<file path="src/rtl/updown_sweep_ctrl_if.sv">
// Start/done handshake and counter outputs of the sweep controller.
// The master drives run requests and bounds; the slave is the controller itself.
interface updown_sweep_ctrl_if #(
  parameter int WIDTH = 3
);
  logic             start;
  logic             abort;
  logic [WIDTH-1:0] lo;
  logic [WIDTH-1:0] hi;
  logic [3:0]       sweeps;
  logic [WIDTH-1:0] Q;
  logic             sel;
  logic             busy;
  logic             done;
  logic             err;

  modport master (
    output start, abort, lo, hi, sweeps,
    input  Q, sel, busy, done, err
  );

  modport slave (
    input  start, abort, lo, hi, sweeps,
    output Q, sel, busy, done, err
  );
endinterface

</file>
<file path="src/rtl/updown_sweep_ctrl.sv">
// Triangular lo->hi->lo sweep sequencer owning a WIDTH-bit up/down counter.
// Define SWEEP_DWELL_EN to hold DWELL extra cycles at hi and at intermediate lo turnarounds.
module updown_sweep_ctrl #(
  parameter int WIDTH = 3,
  parameter int DWELL = 2
) (
  input logic                clk,
  input logic                clear,
  updown_sweep_ctrl_if.slave bus
);

`ifdef SWEEP_DWELL_EN
  typedef enum logic [2:0] {IDLE, UP, DOWN, DONE, HOLD_HI, HOLD_LO} state_t;
  localparam int DW = (DWELL > 1) ? $clog2(DWELL) : 1;
  logic [DW-1:0] dwell_q, dwell_d;
`else
  typedef enum logic [1:0] {IDLE, UP, DOWN, DONE} state_t;
  logic unused_dwell;
  assign unused_dwell = (DWELL != 0);
`endif

  state_t           state_q, state_d;
  logic [WIDTH-1:0] q_q, q_d;
  logic [WIDTH-1:0] lo_q, lo_d;
  logic [WIDTH-1:0] hi_q, hi_d;
  logic [3:0]       rem_q, rem_d;
  logic             sel_q, sel_d;
  logic             busy_q, busy_d;
  logic             done_q, done_d;
  logic             err_q, err_d;

  always_comb begin
    state_d = state_q;
    q_d     = q_q;
    lo_d    = lo_q;
    hi_d    = hi_q;
    rem_d   = rem_q;
    sel_d   = sel_q;
    err_d   = 1'b0;
`ifdef SWEEP_DWELL_EN
    dwell_d = dwell_q;
`endif
    case (state_q)
      IDLE: begin
        if (bus.start) begin
          if ((bus.lo >= bus.hi) || (bus.sweeps == 4'd0)) begin
            err_d = 1'b1;
          end else begin
            lo_d    = bus.lo;
            hi_d    = bus.hi;
            rem_d   = bus.sweeps;
            q_d     = bus.lo;
            sel_d   = 1'b0;
            state_d = UP;
          end
        end
      end
      UP: begin
        if (q_q != hi_q) begin
          q_d = q_q + 1'b1;
        end else begin
`ifdef SWEEP_DWELL_EN
          if (DWELL == 0) begin
            q_d     = hi_q - 1'b1;
            sel_d   = 1'b1;
            state_d = DOWN;
          end else begin
            dwell_d = '0;
            state_d = HOLD_HI;
          end
`else
          q_d     = hi_q - 1'b1;
          sel_d   = 1'b1;
          state_d = DOWN;
`endif
        end
      end
      DOWN: begin
        if (q_q != lo_q) begin
          q_d = q_q - 1'b1;
        end else if (rem_q == 4'd1) begin
          state_d = DONE;
        end else begin
          rem_d = rem_q - 1'b1;
`ifdef SWEEP_DWELL_EN
          if (DWELL == 0) begin
            q_d     = lo_q + 1'b1;
            sel_d   = 1'b0;
            state_d = UP;
          end else begin
            dwell_d = '0;
            state_d = HOLD_LO;
          end
`else
          q_d     = lo_q + 1'b1;
          sel_d   = 1'b0;
          state_d = UP;
`endif
        end
      end
`ifdef SWEEP_DWELL_EN
      // Direction only flips when the hold is over, so sel stays on the old segment while held.
      HOLD_HI: begin
        if (dwell_q == DW'(DWELL - 1)) begin
          q_d     = hi_q - 1'b1;
          sel_d   = 1'b1;
          state_d = DOWN;
        end else begin
          dwell_d = dwell_q + 1'b1;
        end
      end
      HOLD_LO: begin
        if (dwell_q == DW'(DWELL - 1)) begin
          q_d     = lo_q + 1'b1;
          sel_d   = 1'b0;
          state_d = UP;
        end else begin
          dwell_d = dwell_q + 1'b1;
        end
      end
`endif
      DONE: begin
        sel_d   = 1'b0;
        state_d = IDLE;
      end
      default: state_d = IDLE;
    endcase

    // Abort lets the counter take the step of this edge, then parks in IDLE without done.
    if (bus.abort && busy_q) begin
      sel_d   = 1'b0;
      state_d = IDLE;
    end

    busy_d = (state_d == UP) || (state_d == DOWN);
`ifdef SWEEP_DWELL_EN
    busy_d = busy_d || (state_d == HOLD_HI) || (state_d == HOLD_LO);
`endif
    done_d = (state_d == DONE);
  end

  always_ff @(posedge clk) begin
    if (clear) begin
      state_q <= IDLE;
      q_q     <= '0;
      lo_q    <= '0;
      hi_q    <= '0;
      rem_q   <= '0;
      sel_q   <= 1'b0;
      busy_q  <= 1'b0;
      done_q  <= 1'b0;
      err_q   <= 1'b0;
`ifdef SWEEP_DWELL_EN
      dwell_q <= '0;
`endif
    end else begin
      state_q <= state_d;
      q_q     <= q_d;
      lo_q    <= lo_d;
      hi_q    <= hi_d;
      rem_q   <= rem_d;
      sel_q   <= sel_d;
      busy_q  <= busy_d;
      done_q  <= done_d;
      err_q   <= err_d;
`ifdef SWEEP_DWELL_EN
      dwell_q <= dwell_d;
`endif
    end
  end

  assign bus.Q    = q_q;
  assign bus.sel  = sel_q;
  assign bus.busy = busy_q;
  assign bus.done = done_q;
  assign bus.err  = err_q;

endmodule

</file>
<file path="src/flat_wrapper.sv">
// flat-port wrapper written by rule: the top's interface ports become plain ports
module updown_sweep_ctrl_flat 
#(
  parameter int WIDTH = 3,
  parameter int DWELL = 2
)
  (clk, clear, bus_start, bus_abort, bus_lo, bus_hi, bus_sweeps, bus_Q, bus_sel, bus_busy, bus_done, bus_err);
  updown_sweep_ctrl_if #(.WIDTH(WIDTH)) bus_i ();
  input logic clk;
  input logic clear;
  input wire logic [$bits(bus_i.start)-1:0] bus_start;
  input wire logic [$bits(bus_i.abort)-1:0] bus_abort;
  input wire logic [$bits(bus_i.lo)-1:0] bus_lo;
  input wire logic [$bits(bus_i.hi)-1:0] bus_hi;
  input wire logic [$bits(bus_i.sweeps)-1:0] bus_sweeps;
  output wire logic [$bits(bus_i.Q)-1:0] bus_Q;
  output wire logic [$bits(bus_i.sel)-1:0] bus_sel;
  output wire logic [$bits(bus_i.busy)-1:0] bus_busy;
  output wire logic [$bits(bus_i.done)-1:0] bus_done;
  output wire logic [$bits(bus_i.err)-1:0] bus_err;
  assign bus_i.start = bus_start;
  assign bus_i.abort = bus_abort;
  assign bus_i.lo = bus_lo;
  assign bus_i.hi = bus_hi;
  assign bus_i.sweeps = bus_sweeps;
  assign bus_Q = bus_i.Q;
  assign bus_sel = bus_i.sel;
  assign bus_busy = bus_i.busy;
  assign bus_done = bus_i.done;
  assign bus_err = bus_i.err;
  updown_sweep_ctrl #(.WIDTH(WIDTH), .DWELL(DWELL)) u_core (.clk(clk), .clear(clear), .bus(bus_i));
endmodule
</file>
<file path="config.mk">
export PLATFORM = asap7
export DESIGN_NAME = updown_sweep_ctrl_flat
export DESIGN_NICKNAME = d
export VERILOG_FILES = /design/src/rtl/updown_sweep_ctrl_if.sv /design/src/rtl/updown_sweep_ctrl.sv /design/src/flat_wrapper.sv
export SDC_FILE = /design/constraint.sdc
export NUM_CORES = 1
export LEC_CHECK = 0
export BUFFER_PORTS_ARGS = -buffer_cell BUFx2_ASAP7_75t_R
export CAP_MARGIN = 20
export CORE_UTILIZATION = 43
export CORNER = BC
export CTS_CLUSTER_SIZE = 28
export DETAILED_ROUTE_END_ITERATION = 16
export PLACE_DENSITY = 0.72
export REMOVE_ABC_BUFFERS = 1
export SYNTH_ARGS = -nofsm -noshare
export SYNTH_HDL_FRONTEND = slang
export SYNTH_SLANG_ARGS = --single-unit
</file>
<file path="constraint.sdc">
# times in ps, capacitances in fF
create_clock -name clk -period 190 [get_ports clk]
set_input_delay 28.5 -clock clk [delete_from_list [all_inputs] [get_ports clk]]
set_output_delay 28.5 -clock clk [all_outputs]
set_load 2 [all_outputs]
</file>
==> results of run 1 <==
## registers in the layout, summed over array words and instances, names as in the netlist
register,flops
u_core.bus.Q,3
u_core.state_q,2
u_core.lo_q,3
u_core.bus.sel,1
u_core.bus.done,1
u_core.rem_q,4
u_core.hi_q,3
u_core.bus.err,1
u_core.bus.busy,1
## cells in the mapped netlist, types with 2 or more instances
master / n / area (sq um)
AND4x1: 4 / 0.408
XOR2x1: 3 / 0.525
BUFx2: 8 / 0.583
AO21x1: 15 / 1.31
DFFHQNx1: 19 / 5.54
NAND3x1: 2 / 0.321
XNOR2x2: 5 / 0.802
OA211x2: 14 / 1.63
OAI21x1: 3 / 0.350
XOR2x2: 2 / 0.321
OA21x2: 6 / 0.612
OR3x1: 5 / 0.437
NAND2x1: 14 / 1.22
AO22x1: 3 / 0.394
AND3x1: 7 / 0.612
AOI21x1: 6 / 0.700
INVx1: 17 / 0.744
BUFx6f: 3 / 0.437
AND2x2: 6 / 0.525
NOR2x1: 7 / 0.612
## kinds of logic after synthesis
family / Yosys count / synth area share [%]
xor+xnor: 10 / 8.46
buf+inv: 29 / 9.36
flops: 19 / 28.4
compound gates: 52 / 30.2
simple gates: 49 / 23.6
## worst max-delay path, stage by stage (launching register included)
cell and delay [ps]:
DFFHQNx1 50, XOR2x1 23, OR3x2 32, AND3x1 15, AO21x1 16, AO222x2 28, AO21x1 16, OA211x2 21
## area by class of cell
class	count	area [sq um]	area share [%]
repair buffers	52	4.37	17.5
multi-input cells	111	12.4	49.6
well taps	48	1.40	5.61
inverters	18	0.802	3.21
clock buffers	4	0.452	1.81
flip-flops and latches	19	5.54	22.2
## metal layers
layer | track usage (%) | wire length [um]
M6 | 0 | 0
M5 | 2.69 | 17
M7 | 0 | 0
M4 | 1.39 | 28
M2 | 14.2 | 149
M3 | 15.3 | 209
## final timing paths
path,endpoint,slack [ps],cells after the start
setup / recovery,u_core.bus.Q[1],-13,7
hold / removal,u_core.rem_q[1],4,2
setup reg to reg,u_core.bus.Q[1],-13,7
hold reg to reg,u_core.rem_q[3],49,2
## repair_timing
| item | in CTS | in global routing |
|---|---|---|
| pin swaps | 10 | 3 |
| endpoints found under the hold margin | 0 | 0 |
| setup buffers | 1 | 0 |
| resized for setup | 3 | 1 |
| setup endpoints to repair | 8 | 8 |
| cloned | 0 | 0 |
## through the flow
stage	hold WS [ps]	util, %	TNS [ps]	instance area [sq um]	setup WS (ps)
3_5_place_dp	44.2	55.6	-80.1	24.1	-18.1
4_1_cts	3.81	57.4	-36.3	24.9	-11.2
3_3_place_gp	42.8	55.6	-59.0	24.1	-15.2
2_1_floorplan	23.2	-	-185	18.5	-30.1
6_report	4.02	57.5	-54.3	24.9	-13.1
5_1_grt	3.43	57.5	-87.1	24.9	-15.6
## report_power, final
| group | internal [mW] | switching [mW] |
|---|---|---|
| sequential | 0.177 | 0.0173 |
| combinational | 0.154 | 0.130 |
| clock | 0.0570 | 0.0504 |
==> qor.txt, run 1 <==
Crit path required time = 224 ps
Post-Route WL = 404 um
Clock sinks = 19
Area of the core = 43.4 sq um
CP Launch Point = u_core.hi_q[2]
Root Buffer = BUFx2
Filler Cell Count = 228
Most frequent cells in the layout = BUFx3, BUFx2, DFFHQNx1
Max_slew headroom = 84.6%
Crit end category = register
Yosys synthesis warning count = 1
DR vias/cell = 6.24
ANT cells = 0
Worst skew pair latency = 35 ps
First-pass GRT wire length = 678 um
Period Utilization, post-route = 107%
Mapped cell area = 19.5 sq um
Clk slew on worst S/H paths = 27 ps
Failing checks = negative setup slack
Clock Skew = 3.26 ps
Share of synthesized registers carrying an async set or reset = 0%
Fraction of layout cells with a size suffix above 1 = 48.0%
Remaining DRCs = 0
Max-cap violations = 0
Slew Limit Fails = 0
Largest net degree at the start of global routing = 12
First-pass DRT Iterations = 3
Number of global-route vias before repair = 1,542
Gate Count Post-Synth = 159
Worst min-delay path class = input port to register
Dpl cells = 247
Overall Global Routing Usage = 6.99%
Total power = 0.587 mW
Unrepaired setup endpoints after global routing = yes
Initial core utilization = 44.9%
Sequential area share after synthesis = 28.4%
Syn avg cell area = 0.123 sq um
Worst reg2reg path startpoint = u_core.hi_q[2]
CTS Hold Bufs = 0
Final setup margin = -13.1 ps
Final setup violation count = 8
Routed wire length per instance = 1.60 um
Die width = 8.73 um
FF+latch count, synth = 19
Setup Crit Path Kind = register to register
Unique masters post-synth = 30
CTS Buf Count = 3
Crit path launch type = register
Clock buffer depth = 2
Status = finished with violations
Tmin final = 203 ps
CP Max Fanout = 5
Worst IR Drop VDD = 4660 uV
Final Wtd Congestion = 0.528
Layout area overhead = 28.1%
CTS H-tree lvls = 1
Post-DP HPWL = 337 um
Most common cell after layout, fill and taps aside = BUFx3
Leak = 17.0 nW
IO buf count = 20
Vias = 1,573
Top-Level Pins = 21
Slew at the pin closest to its max-slew limit = 49.4 ps
Antenna Nets Post-Route = 0
Peak Freq = 4.92 GHz
Layout Nets = 219
Pwr dens = 23,500 nW/um^2
Full die area = 76.2 sq um
Final Non-Filler Cells = 252
FP Rows = 24
CTS tree = built
Final Hold Vio Count = 0
Die Y = 8.73 um
DR iter-0 viols = 22
Arrival time at the worst endpoint = 237 ps
Total grt overflow = 0
HP Start = clear
Primary flip-flop cell chosen by synthesis mapping = DFFHQNx1
(Power assumes the default switching activity.)
==> inputs of run 2 (changes only) <==
Settings changed: PLACE_DENSITY 0.72 to 0.69.
Clock period 190 ps to 200 ps, I/O delays scaled along.
==> run 2 against run 1 <==
Net effect: the flow now finishes without violations; sequential power is 5% lower; power is 7.7% lower; global-route usage is 0.36 points lower; count of clock-buffer cells in the layout stayed put; utilization is 1.8 points lower; first-iteration DRC count is 100% higher; combinational power is 11% lower; routed wire length is 1.2% lower; clock power is 5% lower; via count is 1.3% lower; register-to-register slack better by 14 ps; critical endpoint is now u_core.bus.Q[2].
==> qor.txt, run 2 (synthesis gave the netlist of run 1 again) <==
Status = complete, no violations (was finished with violations)
Final Hold Vio Count = 0 (unchanged)
Layout area overhead = 24.0% (was 28.1%)
Fraction of layout cells with a size suffix above 1 = 45.2% (was 48.0%)
Worst reg2reg path startpoint = u_core.bus.Q[0] (was u_core.hi_q[2])
IO buf count = 20 (unchanged)
Clock power share = 18.9% (was 18.3%)
Overall Global Routing Usage = 6.63% (was 6.99%)
Final setup violation count = 0 (was 8)
Clock sinks = 19 (unchanged)
Routed wire length per instance = 1.63 um (was 1.60 um)
Final Wtd Congestion = 0.507 (was 0.528)
Total grt overflow = 0 (unchanged)
Final instance area = 24.2 sq um (was 24.9 sq um)
Filler Cell Count = 238 (was 228)
Largest net degree at the start of global routing = 12 (unchanged)
First-pass GRT wire length = 653 um (was 678 um)
Slew Limit Fails = 0 (unchanged)
Post-DP Area = 23.5 sq um (was 24.1 sq um)
Full die area = 76.2 sq um (unchanged)
DR iter-0 viols = 45 (was 22)
Layout Nets = 212 (was 219)
Pre-CTS WS = -3.96 ps (was -18.1 ps)
WHS Endpoint = u_core.rem_q[1] (unchanged)
Vias = 1,553 (was 1,573)
Cell depth of the worst hold path = 2 (unchanged)
Slew at the pin closest to its max-slew limit = 49.9 ps (was 49.4 ps)
Most flop-heavy register = u_core.rem_q (unchanged)
Max-cap violations = 0 (unchanged)
Switching pwr = 0.182 mW (was 0.198 mW)
Area of the multi-input gates = 12.3 sq um (was 12.4 sq um)
CP Launch Point = u_core.bus.Q[0] (was u_core.hi_q[2])
Area of the core = 43.4 sq um (unchanged)
FF-to-FF End = u_core.bus.Q[2] (was u_core.bus.Q[1])
Leak = 16.2 nW (was 17.0 nW)
Worst skew pair latency = 35 ps (about the same)
Int Power = 0.359 mW (was 0.388 mW)
Die width = 8.73 um (unchanged)
First-pass DRT Iterations = 2 (was 3)
R2R cell count = 7 (unchanged)
Pwr dens = 22,400 nW/um^2 (was 23,500 nW/um^2)
Arrival time at the worst endpoint = 235 ps (was 237 ps)
CTS H-tree lvls = 1 (unchanged)
ANT cells = 0 (unchanged)
Clk slew on worst S/H paths = 26 ps (was 27 ps)
CP Max Fanout = 2 (was 5)
Setup Crit Path Kind = register to register (unchanged)
Post-Route WL = 399 um (was 404 um)
Most common cell after layout, fill and taps aside = BUFx3 (unchanged)
HP Start = clear (unchanged)
Top-Level Pins = 21 (unchanged)
Reg2Reg Setup Slack = 1 ps (was -13 ps)
Period Utilization, post-route = 99.3% (was 107%)
Initial core utilization = 44.9% (unchanged)
Fin Setup TNS = 0 ps (was -54.3 ps)
Max reg flops = 4 (unchanged)
Max_slew headroom = 84.4% (was 84.6%)
Peak Freq = 5.03 GHz (was 4.92 GHz)
Tmin final = 199 ps (was 203 ps)
Root Buffer = BUFx2 (unchanged)
FP Rows = 24 (unchanged)
DR vias/cell = 6.34 (was 6.24)
Crit end category = register (unchanged)
Most frequent cells in the layout = BUFx3, BUFx2, DFFHQNx1 (unchanged)
Crit path required time = 237 ps (was 224 ps)
CTS tree = built (unchanged)
Number of global-route vias before repair = 1,477 (was 1,542)
Die Y = 8.73 um (unchanged)
Comb pwr share = 47.1% (was 48.5%)
CTS Buf Count = 3 (unchanged)
CTS Hold Bufs = 0 (unchanged)
Worst IR Drop VDD = 3770 uV (was 4660 uV)
Post-DP HPWL = 320 um (was 337 um)
Crit path launch type = register (unchanged)
Final setup margin = 1.34 ps (was -13.1 ps)
Clock Skew = 2.23 ps (was 3.26 ps)
Remaining DRCs = 0 (unchanged)
Clock buffer depth = 2 (unchanged)
Switching Fraction = 33.7% (was 33.8%)
Unrepaired setup endpoints after global routing = yes (unchanged)
Antenna Nets Post-Route = 0 (unchanged)
Part of the power in registers = 34.0% (was 33.1%)
Register area = 5.54 sq um (unchanged)
Worst min-delay path class = input port to register (unchanged)
-- run 2: worst max path at each step --
stage	endpoint	cells past startpoint
after floorplan	u_core.bus.Q[2]	6
after global placement	u_core.bus.Q[1]	7
after detailed placement	u_core.bus.Q[0]	7
after CTS	u_core.bus.Q[1]	7
after global routing	u_core.bus.Q[2]	7
final	u_core.bus.Q[2]	7
-- run 2: repair_timing --
action,in CTS,in global routing
gates resized for setup,1,1
gates cloned,0,0
setup buffers,0,1
endpoints found under the setup margin,3,4
pin swaps,0,5
-- run 2: through the flow --
| step | utilization [%] | power, mW | hold WS [ps] | cells |
|---|---|---|---|---|
| final | 55.7 | 0.541 | 5.86 | 245 |
| after global placement | 54.1 | 0.434 | 44.9 | 240 |
| after floorplan | - | 0.366 | 24.7 | 148 |
| after global routing | 55.7 | 0.556 | 5.05 | 245 |
| after CTS | 55.2 | 0.535 | 5.43 | 244 |
| after detailed placement | 54.1 | 0.436 | 45.8 | 240 |
-- run 2: power by group through the flow --
stage          registers, mW  logic (mW)  clock network, mW
2_1_floorplan          0.202       0.164                  0
4_1_cts                0.184       0.248              0.103
3_3_place_gp           0.189       0.245                  0
3_5_place_dp           0.190       0.247                  0
5_1_grt                0.185       0.264              0.107
6_report               0.184       0.255              0.102
-- run 2: layer usage --
layer | wire [um] | track usage (%) | vias to the layer above
M7 | 0 | 0 | -
M6 | 0 | 0 | 0
M5 | 15 | 2.58 | 0
M4 | 39 | 1.82 | 15
M3 | 191 | 12.9 | 106
M2 | 153 | 14.9 | 809
M1 | - | - | 623
-- run 2: cell type report --
cell class | count | share of cell area (%)
multi-input cells | 111 | 50.8
clock buffers | 4 | 1.87
inverters | 18 | 3.32
repair buffers | 45 | 15.3
well taps | 48 | 5.79
flip-flops and latches | 19 | 22.9
-- run 2: worst max-delay path, stage by stage (launching register included) --
cell and delay [ps]:
DFFHQNx1 47, BUFx3 18, XNOR2x2 29, OA211x2 27, OA21x2 17, OR3x1 19, OR3x1 20, OA211x2 22
